**src/rtl/zx_cartridge_bank_ctrl.sv**
```systemverilog
//------------------------------------------------------------------------------
// Module      : zx_cartridge_bank_ctrl
// Description : Z80 I/O-strobe driven 8 KB bank controller for the ZX cartridge
//               ROM, with glitch qualification, self-lock and ROM decode.
// Revision    : 1.0 - initial release
//------------------------------------------------------------------------------
`default_nettype none

module zx_cartridge_bank_ctrl #(
  parameter int SELF_LOCK_VAL = 15,
  parameter int BANK_W        = 6,
  parameter int SYNC_STAGES   = 2,
  parameter int MIN_PULSE     = 2
) (
  input  logic              clk,
  input  logic              reset,
  input  logic              i_iorq_n,
  input  logic              i_rd_n,
  input  logic              i_mreq_n,
  input  logic              i_A7,
  input  logic              i_A13,
  input  logic              i_A14,
  input  logic              i_A15,
  output logic              o_ZX_ROM_blk,
  output logic              o_CR_ROM_oe_n,
  output logic [BANK_W-1:0] o_CR_ROM_A,
  output logic              o_self_lock,
  output logic              o_bank_strobe
);

  localparam int                CNT_W          = $clog2(MIN_PULSE + 1);
  localparam logic [CNT_W-1:0]  CNT_LAST       = CNT_W'(MIN_PULSE - 1);
  localparam bit                LOCK_REACHABLE = (SELF_LOCK_VAL < (1 << BANK_W));
  localparam logic [BANK_W-1:0] LOCK_BANK      = BANK_W'(SELF_LOCK_VAL);

  typedef enum logic [1:0] {
    S_IDLE     = 2'd0,
    S_QUAL     = 2'd1,
    S_COMMIT   = 2'd2,
    S_WAIT_REL = 2'd3
  } state_t;

  logic [SYNC_STAGES-1:0] r_iorq_sync;
  logic [SYNC_STAGES-1:0] r_a7_sync;
  logic                   w_sel;
  state_t                 r_state;
  state_t                 w_state_nxt;
  logic [CNT_W-1:0]       r_cnt;
  logic [CNT_W-1:0]       w_cnt_nxt;
  logic [BANK_W-1:0]      r_bank;
  logic                   r_self_lock;
  logic                   w_lower_rom;

  // Synchronisers reset to the inactive (high) level so reset never looks like a strobe.
  always_ff @(posedge clk) begin
    if (reset) begin
      r_iorq_sync <= '1;
      r_a7_sync   <= '1;
    end else begin
      r_iorq_sync <= {r_iorq_sync[SYNC_STAGES-2:0], i_iorq_n};
      r_a7_sync   <= {r_a7_sync[SYNC_STAGES-2:0], i_A7};
    end
  end

  assign w_sel = ~r_iorq_sync[SYNC_STAGES-1] & ~r_a7_sync[SYNC_STAGES-1];

  always_ff @(posedge clk) begin
    if (reset) begin
      r_state <= S_IDLE;
      r_cnt   <= '0;
    end else begin
      r_state <= w_state_nxt;
      r_cnt   <= w_cnt_nxt;
    end
  end

  always_comb begin
    w_state_nxt = r_state;
    w_cnt_nxt   = r_cnt;
    case (r_state)
      S_IDLE: begin
        if (!r_self_lock && w_sel) begin
          if (MIN_PULSE == 1) begin
            w_state_nxt = S_COMMIT;
          end else begin
            w_state_nxt = S_QUAL;
            w_cnt_nxt   = CNT_W'(1);
          end
        end
      end
      S_QUAL: begin
        if (!w_sel) begin
          w_state_nxt = S_IDLE;
          w_cnt_nxt   = '0;
        end else if (r_cnt == CNT_LAST) begin
          w_state_nxt = S_COMMIT;
        end else begin
          w_cnt_nxt = r_cnt + CNT_W'(1);
        end
      end
      S_COMMIT: w_state_nxt = S_WAIT_REL;
      S_WAIT_REL: begin
        if (!w_sel) w_state_nxt = S_IDLE;
      end
      default: w_state_nxt = S_IDLE;
    endcase
  end

  // Lock is judged on the pre-increment bank, so the locking commit still advances it.
  always_ff @(posedge clk) begin
    if (reset) begin
      r_bank      <= '0;
      r_self_lock <= 1'b0;
    end else if (r_state == S_COMMIT) begin
      r_bank <= r_bank + BANK_W'(1);
      if (LOCK_REACHABLE && (r_bank == LOCK_BANK)) r_self_lock <= 1'b1;
    end
  end

  assign w_lower_rom   = ~i_A15 & ~i_A14 & ~i_A13;
  assign o_CR_ROM_oe_n = ~w_lower_rom | i_rd_n | i_mreq_n | r_self_lock;
  assign o_ZX_ROM_blk  = ~o_CR_ROM_oe_n;
  assign o_CR_ROM_A    = r_bank;
  assign o_self_lock   = r_self_lock;
  assign o_bank_strobe = (r_state == S_COMMIT);

endmodule

`default_nettype wire
```
**config.mk**
```make
export PLATFORM = asap7
export DESIGN_NAME = zx_cartridge_bank_ctrl
export DESIGN_NICKNAME = d
export VERILOG_FILES = /design/src/rtl/zx_cartridge_bank_ctrl.sv
export SDC_FILE = /design/constraint.sdc
export NUM_CORES = 1
export LEC_CHECK = 0
export ABC_AREA = 1
export CAP_MARGIN = 20
export CORE_MARGIN = 2.5
export CORE_UTILIZATION = 35
export CORNER = WC
export DETAILED_ROUTE_END_ITERATION = 16
export DONT_BUFFER_PORTS = 1
export PLACE_DENSITY = 0.55
export SYNTH_ARGS = -nofsm -noshare
export SYNTH_HDL_FRONTEND = slang
export SYNTH_SLANG_ARGS = --single-unit
export TNS_END_PERCENT = 50
```
**constraint.sdc**
```tcl
# times in ps, capacitances in fF
create_clock -name clk -period 269 [get_ports clk]
set_input_delay 26.9 -clock clk [delete_from_list [all_inputs] [get_ports clk]]
set_output_delay 26.9 -clock clk [all_outputs]
set_load 2 [all_outputs]
```
==> summary.md, run 1 <==
| Metric | Value |
|---|---|
| FF-to-FF End | o_CR_ROM_A[2] |
| Core Area | 33.1 sq um |
| P_leak | 253 nW |
| Util after Layout | 51.4% |
| Synth top area share | 36.0% |
| First-pass GRT wire length | 398 um |
| Hold path depth | 3 |
| Number of H-tree levels | 1 |
| Clock Latency Late Sink | 63 ps |
| Synth area leaders | DFFHQNx1 36%, NAND2x1 11%, AOI21x1 6.7%, NOR2x1 5.8%, NAND3x1 5.3% |
| Synthesis-stage register bit count | 15 |
| TritonCTS Buffers | 3 |
| Vias in the first global route | 884 |
| Die Y | 10.9 um |
| Max-slew headroom | 71.3% |
| Pre-CTS worst setup slack | -3.17 ps |
| Count of input and output buffers | 0 |
| R2r worst-path depth | 6 |
| Critical path arrival | 335 ps |
| Final cell count without fillers | 176 |
| Drt pass-1 iters | 2 |
| DP Cell Count | 154 |
| GRT Total Usage | 2.62% |
| Initial DRC count | 2 |
| Root Buffer | BUFx2 |
| Worst Hold Class | input pin to register |
| Vias/cell | 4.93 |
| Critical Path End Type | register |
| HPWL after detailed placement | 185 um |
| Failing checks | setup timing |
| Fin. Hold Viols | 0 |
| # diodes | 0 |
| Post-Syn Instances | 96 |
| Vias | 867 |
| Final setup margin | -22.1 ps |
| Worst VDD drop | 0.00272 V |
| Setup Viol. Count Final | 11 |
| Fin Hold WS | 16.5 ps |
| Nets@finish | 144 |
| RSZ-0062 raised after global routing | yes |
| Power density cells | 5110 nW/um^2 |
| Largest net degree at the start of global routing | 9 |
| Boundary Pins | 19 |
| Final instance area | 17.0 sq um |
| Final ANT Viol Nets | 0 |
| Routed WL | 244 um |
| Startpoint types | register |
| Setup crit end | o_CR_ROM_A[2] |
| WL per Instance | 1.39 um |
| CTS max path bufs | 2 |
| Max_cap viols | 0 |
| Mapped cell area | 12.2 sq um |
| Outcome | finished with violations |
| Crit path kind | register to register |
| Synth cell types | 20 |
| # clock sinks | 15 |
| Initial core utilization | 36.8% |
| Die width | 10.9 um |
| YS warnings | 1 |
| Die area | 119 sq um |
| CTS tree | built |
| Critical path origin | r_state[0] |
| Worst R2R Start | r_state[0] |
| Cell Area, Placed | 14.6 sq um |
| Slew of the pin with the lowest slew margin | 91.8 ps |
| Fin crit share | 108% |
| Highest clock rate | 3.44 GHz |
| Overall Power | 86.9 uW |
| Rows | 21 |
| Max FO, Critical Path | 5 |
| Sequential area share after synthesis | 36.0% |
| Number of remaining DRC errors | 0 |
| Max Slew Vio Count | 0 |
| GRT overflow | 0 |
| Setup TNS | -123 ps |
| Reg2reg setup slack | -22 ps |
| Area added between synthesis and finish | 39.8% |
| Avg Inst Size Synth | 0.127 sq um |
| Routability cong. | 0.456 |
| Reg clk slew, reported paths | 41 ps |
| Crit path required time | 313 ps |
| Tmin final | 291 ps |
| Area leader, netlist | DFFHQNx1 |
| Clk_skew | 4.73 ps |
| Syn Nets | 105 |
| Share of layout cells above drive strength 1 | 49.3% |
## report_power, final
group / internal [mW] / switching [mW]
Combinational: 0.00298 / 0.00323
Sequential: 0.0523 / 0.000411
Clock: 0.0117 / 0.0160
## routing by layer
layer	vias up	wire [um]	GRT usage, %
M1	371	-	-
M2	448	96	5.42
M3	36	114	4.97
M4	12	24	1.59
M5	0	8	0.778
M6	0	0	0
M7	-	0	0
## critical path, cell delays in order, from the launching register on
cell and delay, ps:
DFFHQNx1 87, BUFx6f 35, BUFx6f 30, NAND2x2 22, NOR2x2 21, NAND3x1 28, AND3x2 47
## synthesized netlist by cell type
cell      count
AND2x2        2
AND3x1        4
AND3x2        2
AND4x1        1
AOI21x1       7
BUFx3         3
DFFHQNx1     15
INVx1        11
INVx2         4
INVx4         2
NAND2x1      15
NAND2x2       2
NAND3x1       4
NOR2x1        8
NOR2x2        3
NOR3x1        3
OA21x2        2
OAI21x1       5
OR2x2         2
XOR2x2        1
## cell families (layout without fill, tap and decap cells)
| kind of cell | after synthesis | in the layout | synth area share [%] |
|---|---|---|---|
| simple gates | 46 | 46 | 40.0 |
| buf+inv | 20 | 58 | 9.47 |
| flops | 15 | 15 | 36.0 |
| compound gates | 14 | 14 | 13.2 |
| xor+xnor | 1 | 1 | 1.32 |
## worst min-delay path by stage
stage               slack [ps]   from           end
CTS                         16  reset      r_cnt[0]
finish                      17  reset      r_cnt[0]
detailed placement          20  reset      r_cnt[0]
floorplan                   43   i_A7  r_a7_sync[0]
global route                16   i_A7  r_a7_sync[0]
global placement            20  reset      r_cnt[0]
## state kept, by name, indices dropped and copies added, names as in the netlist
register,count
o_CR_ROM_A,6
o_self_lock,1
r_a7_sync,2
r_cnt,2
r_iorq_sync,2
r_state,2
## cell type report
| class | instances | area (sq um) |
|---|---|---|
| fillers | 174 | 16.1 |
| multi-input cells | 61 | 6.88 |
| flip-flops and latches | 15 | 4.37 |
| repair buffers | 37 | 3.27 |
| well taps | 42 | 1.22 |
| inverters | 17 | 0.962 |
| clock buffers | 4 | 0.292 |
## placed cells by master (no fill, tap or decap), types with 2 or more instances in the layout
| cell type | synthesis | layout |
|---|---|---|
| OR2x2 | 2 | 2 |
| INVx1 | 11 | 8 |
| NAND2x1 | 15 | 15 |
| NAND3x1 | 4 | 3 |
| INVx2 | 4 | 5 |
| NAND2x2 | 2 | 2 |
| BUFx2 | 0 | 26 |
| AOI21x1 | 7 | 7 |
| INVx3 | 0 | 2 |
| BUFx3 | 3 | 9 |
| BUFx6f | 0 | 6 |
| NOR3x1 | 3 | 3 |
| AND3x2 | 2 | 2 |
| NOR2x2 | 3 | 4 |
| DFFHQNx1 | 15 | 15 |
| AND3x1 | 4 | 4 |
| INVx4 | 2 | 2 |
| OA21x2 | 2 | 2 |
| OAI21x1 | 5 | 5 |
| NOR2x1 | 8 | 7 |
## timing repair
| action | in CTS | in global routing |
|---|---|---|
| hold buffers | 6 | 0 |
| setup buffers | 11 | 1 |
| gates resized for setup | 22 | 4 |
| pin swaps | 8 | 7 |
| endpoints found under the hold margin | 13 | 0 |
| setup endpoints to repair | 12 | 16 |
No activity file was read; power rests on OpenSTA's default activity.
==> inputs of run 2 (changes only) <==
- MAX_ROUTING_LAYER: default -> M5
- TNS_END_PERCENT: 50 -> default
==> summary.md, run 2 (synthesis gave the netlist of run 1 again) <==
| Metric | Value |
|---|---|
| WL per Instance | 1.32 um (-4.5%) |
| Initial DRC count | 12 (+10) |
| Max-slew headroom | 71.7% (+0.42 points) |
| Critical Path End Type | register |
| Boundary Pins | 19 (unchanged) |
| # diodes | 0 (unchanged) |
| Max FO, Critical Path | 5 (unchanged) |
| GRT Total Usage | 3.19% (+0.57 points) |
| # fillers | 150 (-14%) |
| TritonCTS Buffers | 3 (unchanged) |
| Crit path required time | 330 ps (+17 ps) |
| Pre-CTS worst setup slack | -16.3 ps (-13.2 ps) |
| Final setup margin | -22.6 ps (-0.516 ps) |
| Max_cap viols | 0 (unchanged) |
| Root Buffer | BUFx2 |
| Share of layout cells above drive strength 1 | 48.5% (-0.75 points) |
| Reg clk slew, reported paths | 42 ps (+2 ps) |
| Final ANT Viol Nets | 0 (unchanged) |
| HPWL after detailed placement | 191 um (+3.1%) |
| Vias | 868 (+0.12%) |
| Core Area | 33.1 sq um (unchanged) |
| Routability cong. | 0.492 (+7.9%) |
| Final cell count without fillers | 176 (unchanged) |
| Area added between synthesis and finish | 38.2% |
| GRT overflow | 0 (unchanged) |
| Failing checks | setup timing |
| Number of remaining DRC errors | 0 (unchanged) |
| Outcome | finished with violations |
| Die width | 10.9 um (unchanged) |
| Number of H-tree levels | 1 (unchanged) |
| Die Y | 10.9 um (unchanged) |
| Count of input and output buffers | 0 (unchanged) |
| Slew of the pin with the lowest slew margin | 90.5 ps (-1.36 ps) |
| P_leak | 249 nW (-1.6%) |
| Most common cell after layout, fill and taps aside | BUFx2 |
| CTS tree | built |
| Tmin final | 292 ps (+0.516 ps) |
| Largest net degree at the start of global routing | 10 (+1) |
| Rows | 21 (unchanged) |
| Vias in the first global route | 853 (-3.5%) |
| Max FFs per register | 6 (unchanged) |
| Routed WL | 233 um (-4.5%) |
| Initial core utilization | 36.8% (unchanged) |
| Nets@finish | 144 (unchanged) |
| Worst Hold Class | input pin to register |
| Crit path kind | register to register |
| Critical path arrival | 353 ps (+18 ps) |
| RSZ-0062 raised after global routing | yes |
| Vias/cell | 4.93 (+0.12%) |
| Worst VDD drop | 0.00381 V (+40%) |
| Drt pass-1 iters | 2 (unchanged) |
| DP Cell Count | 155 (+0.65%) |
| First-pass GRT wire length | 376 um (-5.5%) |
| Highest clock rate | 3.43 GHz (-0.18%) |
| # clock sinks | 15 (unchanged) |
| Clock Latency Late Sink | 64 ps (about the same) |
| Fin. Hold Viols | 0 (unchanged) |
| Die area | 119 sq um (unchanged) |
| Most frequent cells in the layout | 27 x BUFx2, 15 x NAND2x1, 14 x DFFHQNx1, 9 x BUFx3 |
| Max Slew Vio Count | 0 (unchanged) |
| CTS max path bufs | 2 (unchanged) |
| Fin crit share | 108% (+0.19 points) |
| Power density cells | 5730 nW/um^2 (+12%) |
| Clk_skew | 4.86 ps (+0.130 ps) |
| Setup Viol. Count Final | 9 (-2) |
| Startpoint types | register |
==> run 2: cell types whose count changed in the layout (fill, tap and decap cells not counted) <==
cell / before / now
BUFx6f: 6 / 4
BUFx10: 0 / 1
BUFx2: 26 / 27
DFFHQNx1: 15 / 14
DFFHQNx2: 0 / 1
NAND3x1: 3 / 4
NAND3x2: 1 / 0
NOR2x1: 7 / 8
NOR2x2: 4 / 3
==> run 2: layout make-up <==
type,instances,area [sq um],area share [%]
Sequential cell,15,4.39,26.1
Inverter,17,0.962,5.72
Multi-Input combinational cell,61,6.69,39.8
Clock buffer,4,0.423,2.52
Tap cell,42,1.22,7.29
Timing Repair Buffer,37,3.12,18.6
==> run 2: per-layer routing <==
layer  global-route usage, %  vias to the layer above  routed length, um
M7                         -                        -                  0
M6                         -                        0                  0
M5                     0.778                        0                  8
M4                      1.79                       10                 24
M3                      4.22                       37                101
M2                      5.28                      449                 98
M1                         -                      372                  -
==> run 2: worst max-delay path, stage by stage (launching register included) <==
cell      delay, ps
DFFHQNx2        126
INVx4            23
NOR2x2           19
BUFx6f           29
NAND2x2          21
NOR3x1           24
AOI21x1          28
NOR2x2           18
==> run 2: final timing paths <==
path | depth (start not counted) | startpoint | end | slack, ps
worst max-delay path | 7 | r_state[0] | o_CR_ROM_A[4] | -23
worst min-delay path | 3 | reset | r_cnt[0] | 14
worst max register to register | 7 | r_state[0] | o_CR_ROM_A[4] | -23
worst min register to register | 1 | r_iorq_sync[0] | r_iorq_sync[1] | 67
==> run 2: power by group <==
part           switching, mW  total (mW)  leakage [nW]  internal (mW)
combinational        0.00295     0.00588           200        0.00273
sequential          0.000485      0.0528          41.3         0.0523
clock                 0.0165      0.0376          7.07         0.0211
==> run 2: through the flow <==
stage | cell area, sq um | hold WS, ps | util [%] | power [mW] | TNS, ps
3_3_place_gp | 14.6 | 19.7 | 44.1 | 0.0590 | -71.1
6_report | 16.8 | 13.9 | 50.8 | 0.0963 | -141
2_1_floorplan | 12.2 | 43.3 | - | 0.0590 | -141
3_5_place_dp | 14.6 | 20.1 | 44.1 | 0.0590 | -83.7
4_1_cts | 16.4 | 13.4 | 49.7 | 0.0973 | -159
5_1_grt | 16.8 | 13.6 | 50.8 | 0.0990 | -276
==> run 2: what timing repair did <==
item | in CTS | in global routing
setup endpoints to repair | 15 | 17
pin swaps | 6 | 2
hold buffers | 6 | 0
setup buffers | 8 | 3
gates resized for setup | 15 | 3
hold endpoints to repair | 13 | 0
==> inputs of run 3 (changes only) <==
- CORE_ASPECT_RATIO: default -> 0.7
==> summary.md, run 3 (synthesis gave the netlist of run 1 again) <==
| Metric | Value |
|---|---|
| Outcome | finished with violations |
| Failing checks | setup timing |
| Vias | 875 (+0.81%) |
| Max-slew headroom | 76.1% (+4.4 points) |
| Vias/cell | 5.06 (+2.6%) |
| GRT overflow | 0 (unchanged) |
| Setup TNS | -177 ps (-35.9 ps) |
| Most frequent cells in the layout | 26 x BUFx2, 14 x DFFHQNx1, 12 x NAND2x1, 10 x BUFx6f, 9 x BUFx3 |
| WL per Instance | 1.51 um (+14%) |
| Share of layout cells above drive strength 1 | 56.8% (+8.3 points) |
| Hold path depth | 3 (unchanged) |
| Routed WL | 261 um (+12%) |
| Number of H-tree levels | 1 (unchanged) |
| Fin crit share | 111% (+2.7 points) |
| Setup Viol. Count Final | 13 (+4) |
| Critical Path End Type | register |
| Core Area | 32.0 sq um (-3.3%) |
| Overall Power | 87.9 uW (-8.7%) |
| Max Slew Vio Count | 0 (unchanged) |
| Count of input and output buffers | 0 (unchanged) |
| Clock Latency Late Sink | 64 ps (about the same) |
| Slowest stage delay, CP | 113 ps (-13 ps) |
| Worst R2R Start | r_state[0] |
| Routability cong. | 0.484 (-1.5%) |
| Final setup margin | -29.8 ps (-7.15 ps) |
| Crit path required time | 313 ps (-17 ps) |
| Vias in the first global route | 888 (+4.1%) |
| Pre-CTS worst setup slack | -17.2 ps (-0.924 ps) |
| Rows | 17 (-19%) |
| Initial DRC count | 10 (-2) |
| Root Buffer | BUFx2 |
| Tmin final | 299 ps (+7.15 ps) |
| Clk_skew | 5.88 ps (+1.01 ps) |
| Fin Hold WS | 14.4 ps (+0.466 ps) |
| Slowest CP cell | DFFHQNx2 |
| Power density cells | 4920 nW/um^2 (-14%) |
| Area added between synthesis and finish | 46.9% |
| Reg clk slew, reported paths | 45 ps (+2 ps) |
| Startpoint types | register |
| TritonCTS Buffers | 3 (unchanged) |
| Final ANT Viol Nets | 0 (unchanged) |
| HPWL after detailed placement | 189 um (-1.0%) |
| Largest net degree at the start of global routing | 9 (-1) |
| Die width | 12.0 um (+11%) |
| # diodes | 0 (unchanged) |
| Most common cell after layout, fill and taps aside | BUFx2 |
| P_leak | 291 nW (+17%) |
| Reg2reg setup slack | -30 ps (-7 ps) |
| First-pass GRT wire length | 407 um (+8.2%) |
| RSZ-0062 raised after global routing | yes |
| Drt pass-1 iters | 4 (+2) |
| CTS max path bufs | 2 (unchanged) |
| FF-to-FF End | o_CR_ROM_A[2] |
| Worst Hold Path EP | r_cnt[0] |
| Initial core utilization | 38.0% (+1.3 points) |
| Number of remaining DRC errors | 0 (unchanged) |
| Nets@finish | 149 (+3.5%) |
| Boundary Pins | 19 (unchanged) |
| Crit-path cells | BUFx6f -> NAND2x2 -> NOR2x2 -> NAND3x1 -> AND3x2 |
| Max FO, Critical Path | 3 (-2) |
| GRT Total Usage | 3.42% (+0.22 points) |
| Crit path kind | register to register |
| Worst Hold Class | input pin to register |
| CTS tree | built |
| Max_cap viols | 0 (unchanged) |
| Highest clock rate | 3.35 GHz (-2.4%) |
| Max FFs per register | 6 (unchanged) |
| Die Y | 9.93 um (-8.8%) |
| HP Start | reset |
| Die area | 120 sq um (+0.78%) |
| Fin. Hold Viols | 0 (unchanged) |
| Slew of the pin with the lowest slew margin | 76.4 ps (-14.1 ps) |
| Worst VDD drop | 0.00186 V (-51%) |
| # clock sinks | 15 (unchanged) |
| R2r worst-path depth | 5 (-2) |
| Critical path arrival | 343 ps (-10 ps) |
==> run 3: cell count changes in the layout (fill, tap and decap cells not counted), sizes merged <==
cell,delta
BUF,+5
==> run 3: where the power goes <==
part	leakage, nW	internal, mW	switching, mW	total, mW
sequential	41.3	0.0523	0.000471	0.0528
clock	3.77	0.0118	0.0169	0.0286
combinational	246	0.00302	0.00320	0.00646
total	291	0.0671	0.0206	0.0879
==> run 3: stage by stage <==
step / area (sq um) / util [%] / cells
finish: 17.9 / 55.9 / 173
global route: 17.9 / 55.9 / 173
CTS: 17.3 / 54.1 / 170
detailed placement: 14.2 / 44.6 / 145
global placement: 14.2 / 44.6 / 145
floorplan: 12.2 / - / 96
==> run 3: layout make-up <==
cell class | count | area (sq um)
flip-flops and latches | 15 | 4.39
well taps | 34 | 0.991
inverters | 17 | 0.991
fillers | 164 | 14.1
multi-input cells | 61 | 7.23
repair buffers | 42 | 3.97
clock buffers | 4 | 0.292
==> run 3: layer usage <==
| metal | vias up | global-route usage, % | wire length (um) |
|---|---|---|---|
| M1 | 381 | - | - |
| M3 | 35 | 5.10 | 126 |
| M4 | 17 | 1.93 | 25 |
| M6 | 0 | - | 0 |
| M5 | 0 | 1.03 | 16 |
| M7 | - | - | 0 |
| M2 | 442 | 4.80 | 92 |
==> run 3: worst max path at each step <==
stage                from            end  slack (ps)  cells after the start
2_1_floorplan  r_state[1]  o_CR_ROM_A[2]         -33                      5
3_3_place_gp   r_state[0]       r_cnt[1]         -15                      4
3_5_place_dp   r_state[0]       r_cnt[1]         -17                      4
4_1_cts        r_state[0]  o_bank_strobe         -28                      4
5_1_grt        r_state[0]  o_bank_strobe         -35                      4
6_report       r_state[0]  o_CR_ROM_A[2]         -30                      5
==> run 3: critical path, delay by kind of cell (launching register included) <==
kind / cells / cell delay [ps]
and+or+nand+nor: 4 / 123
DFF: 1 / 113
buffers and inverters: 1 / 41
==> run 3: repair_timing <==
item | in CTS | in global routing
pin swaps | 13 | 9
setup buffers | 15 | 4
resized for setup | 33 | 7
hold buffers | 6 | 0
hold endpoints to repair | 13 | 0
setup endpoints to repair | 16 | 17
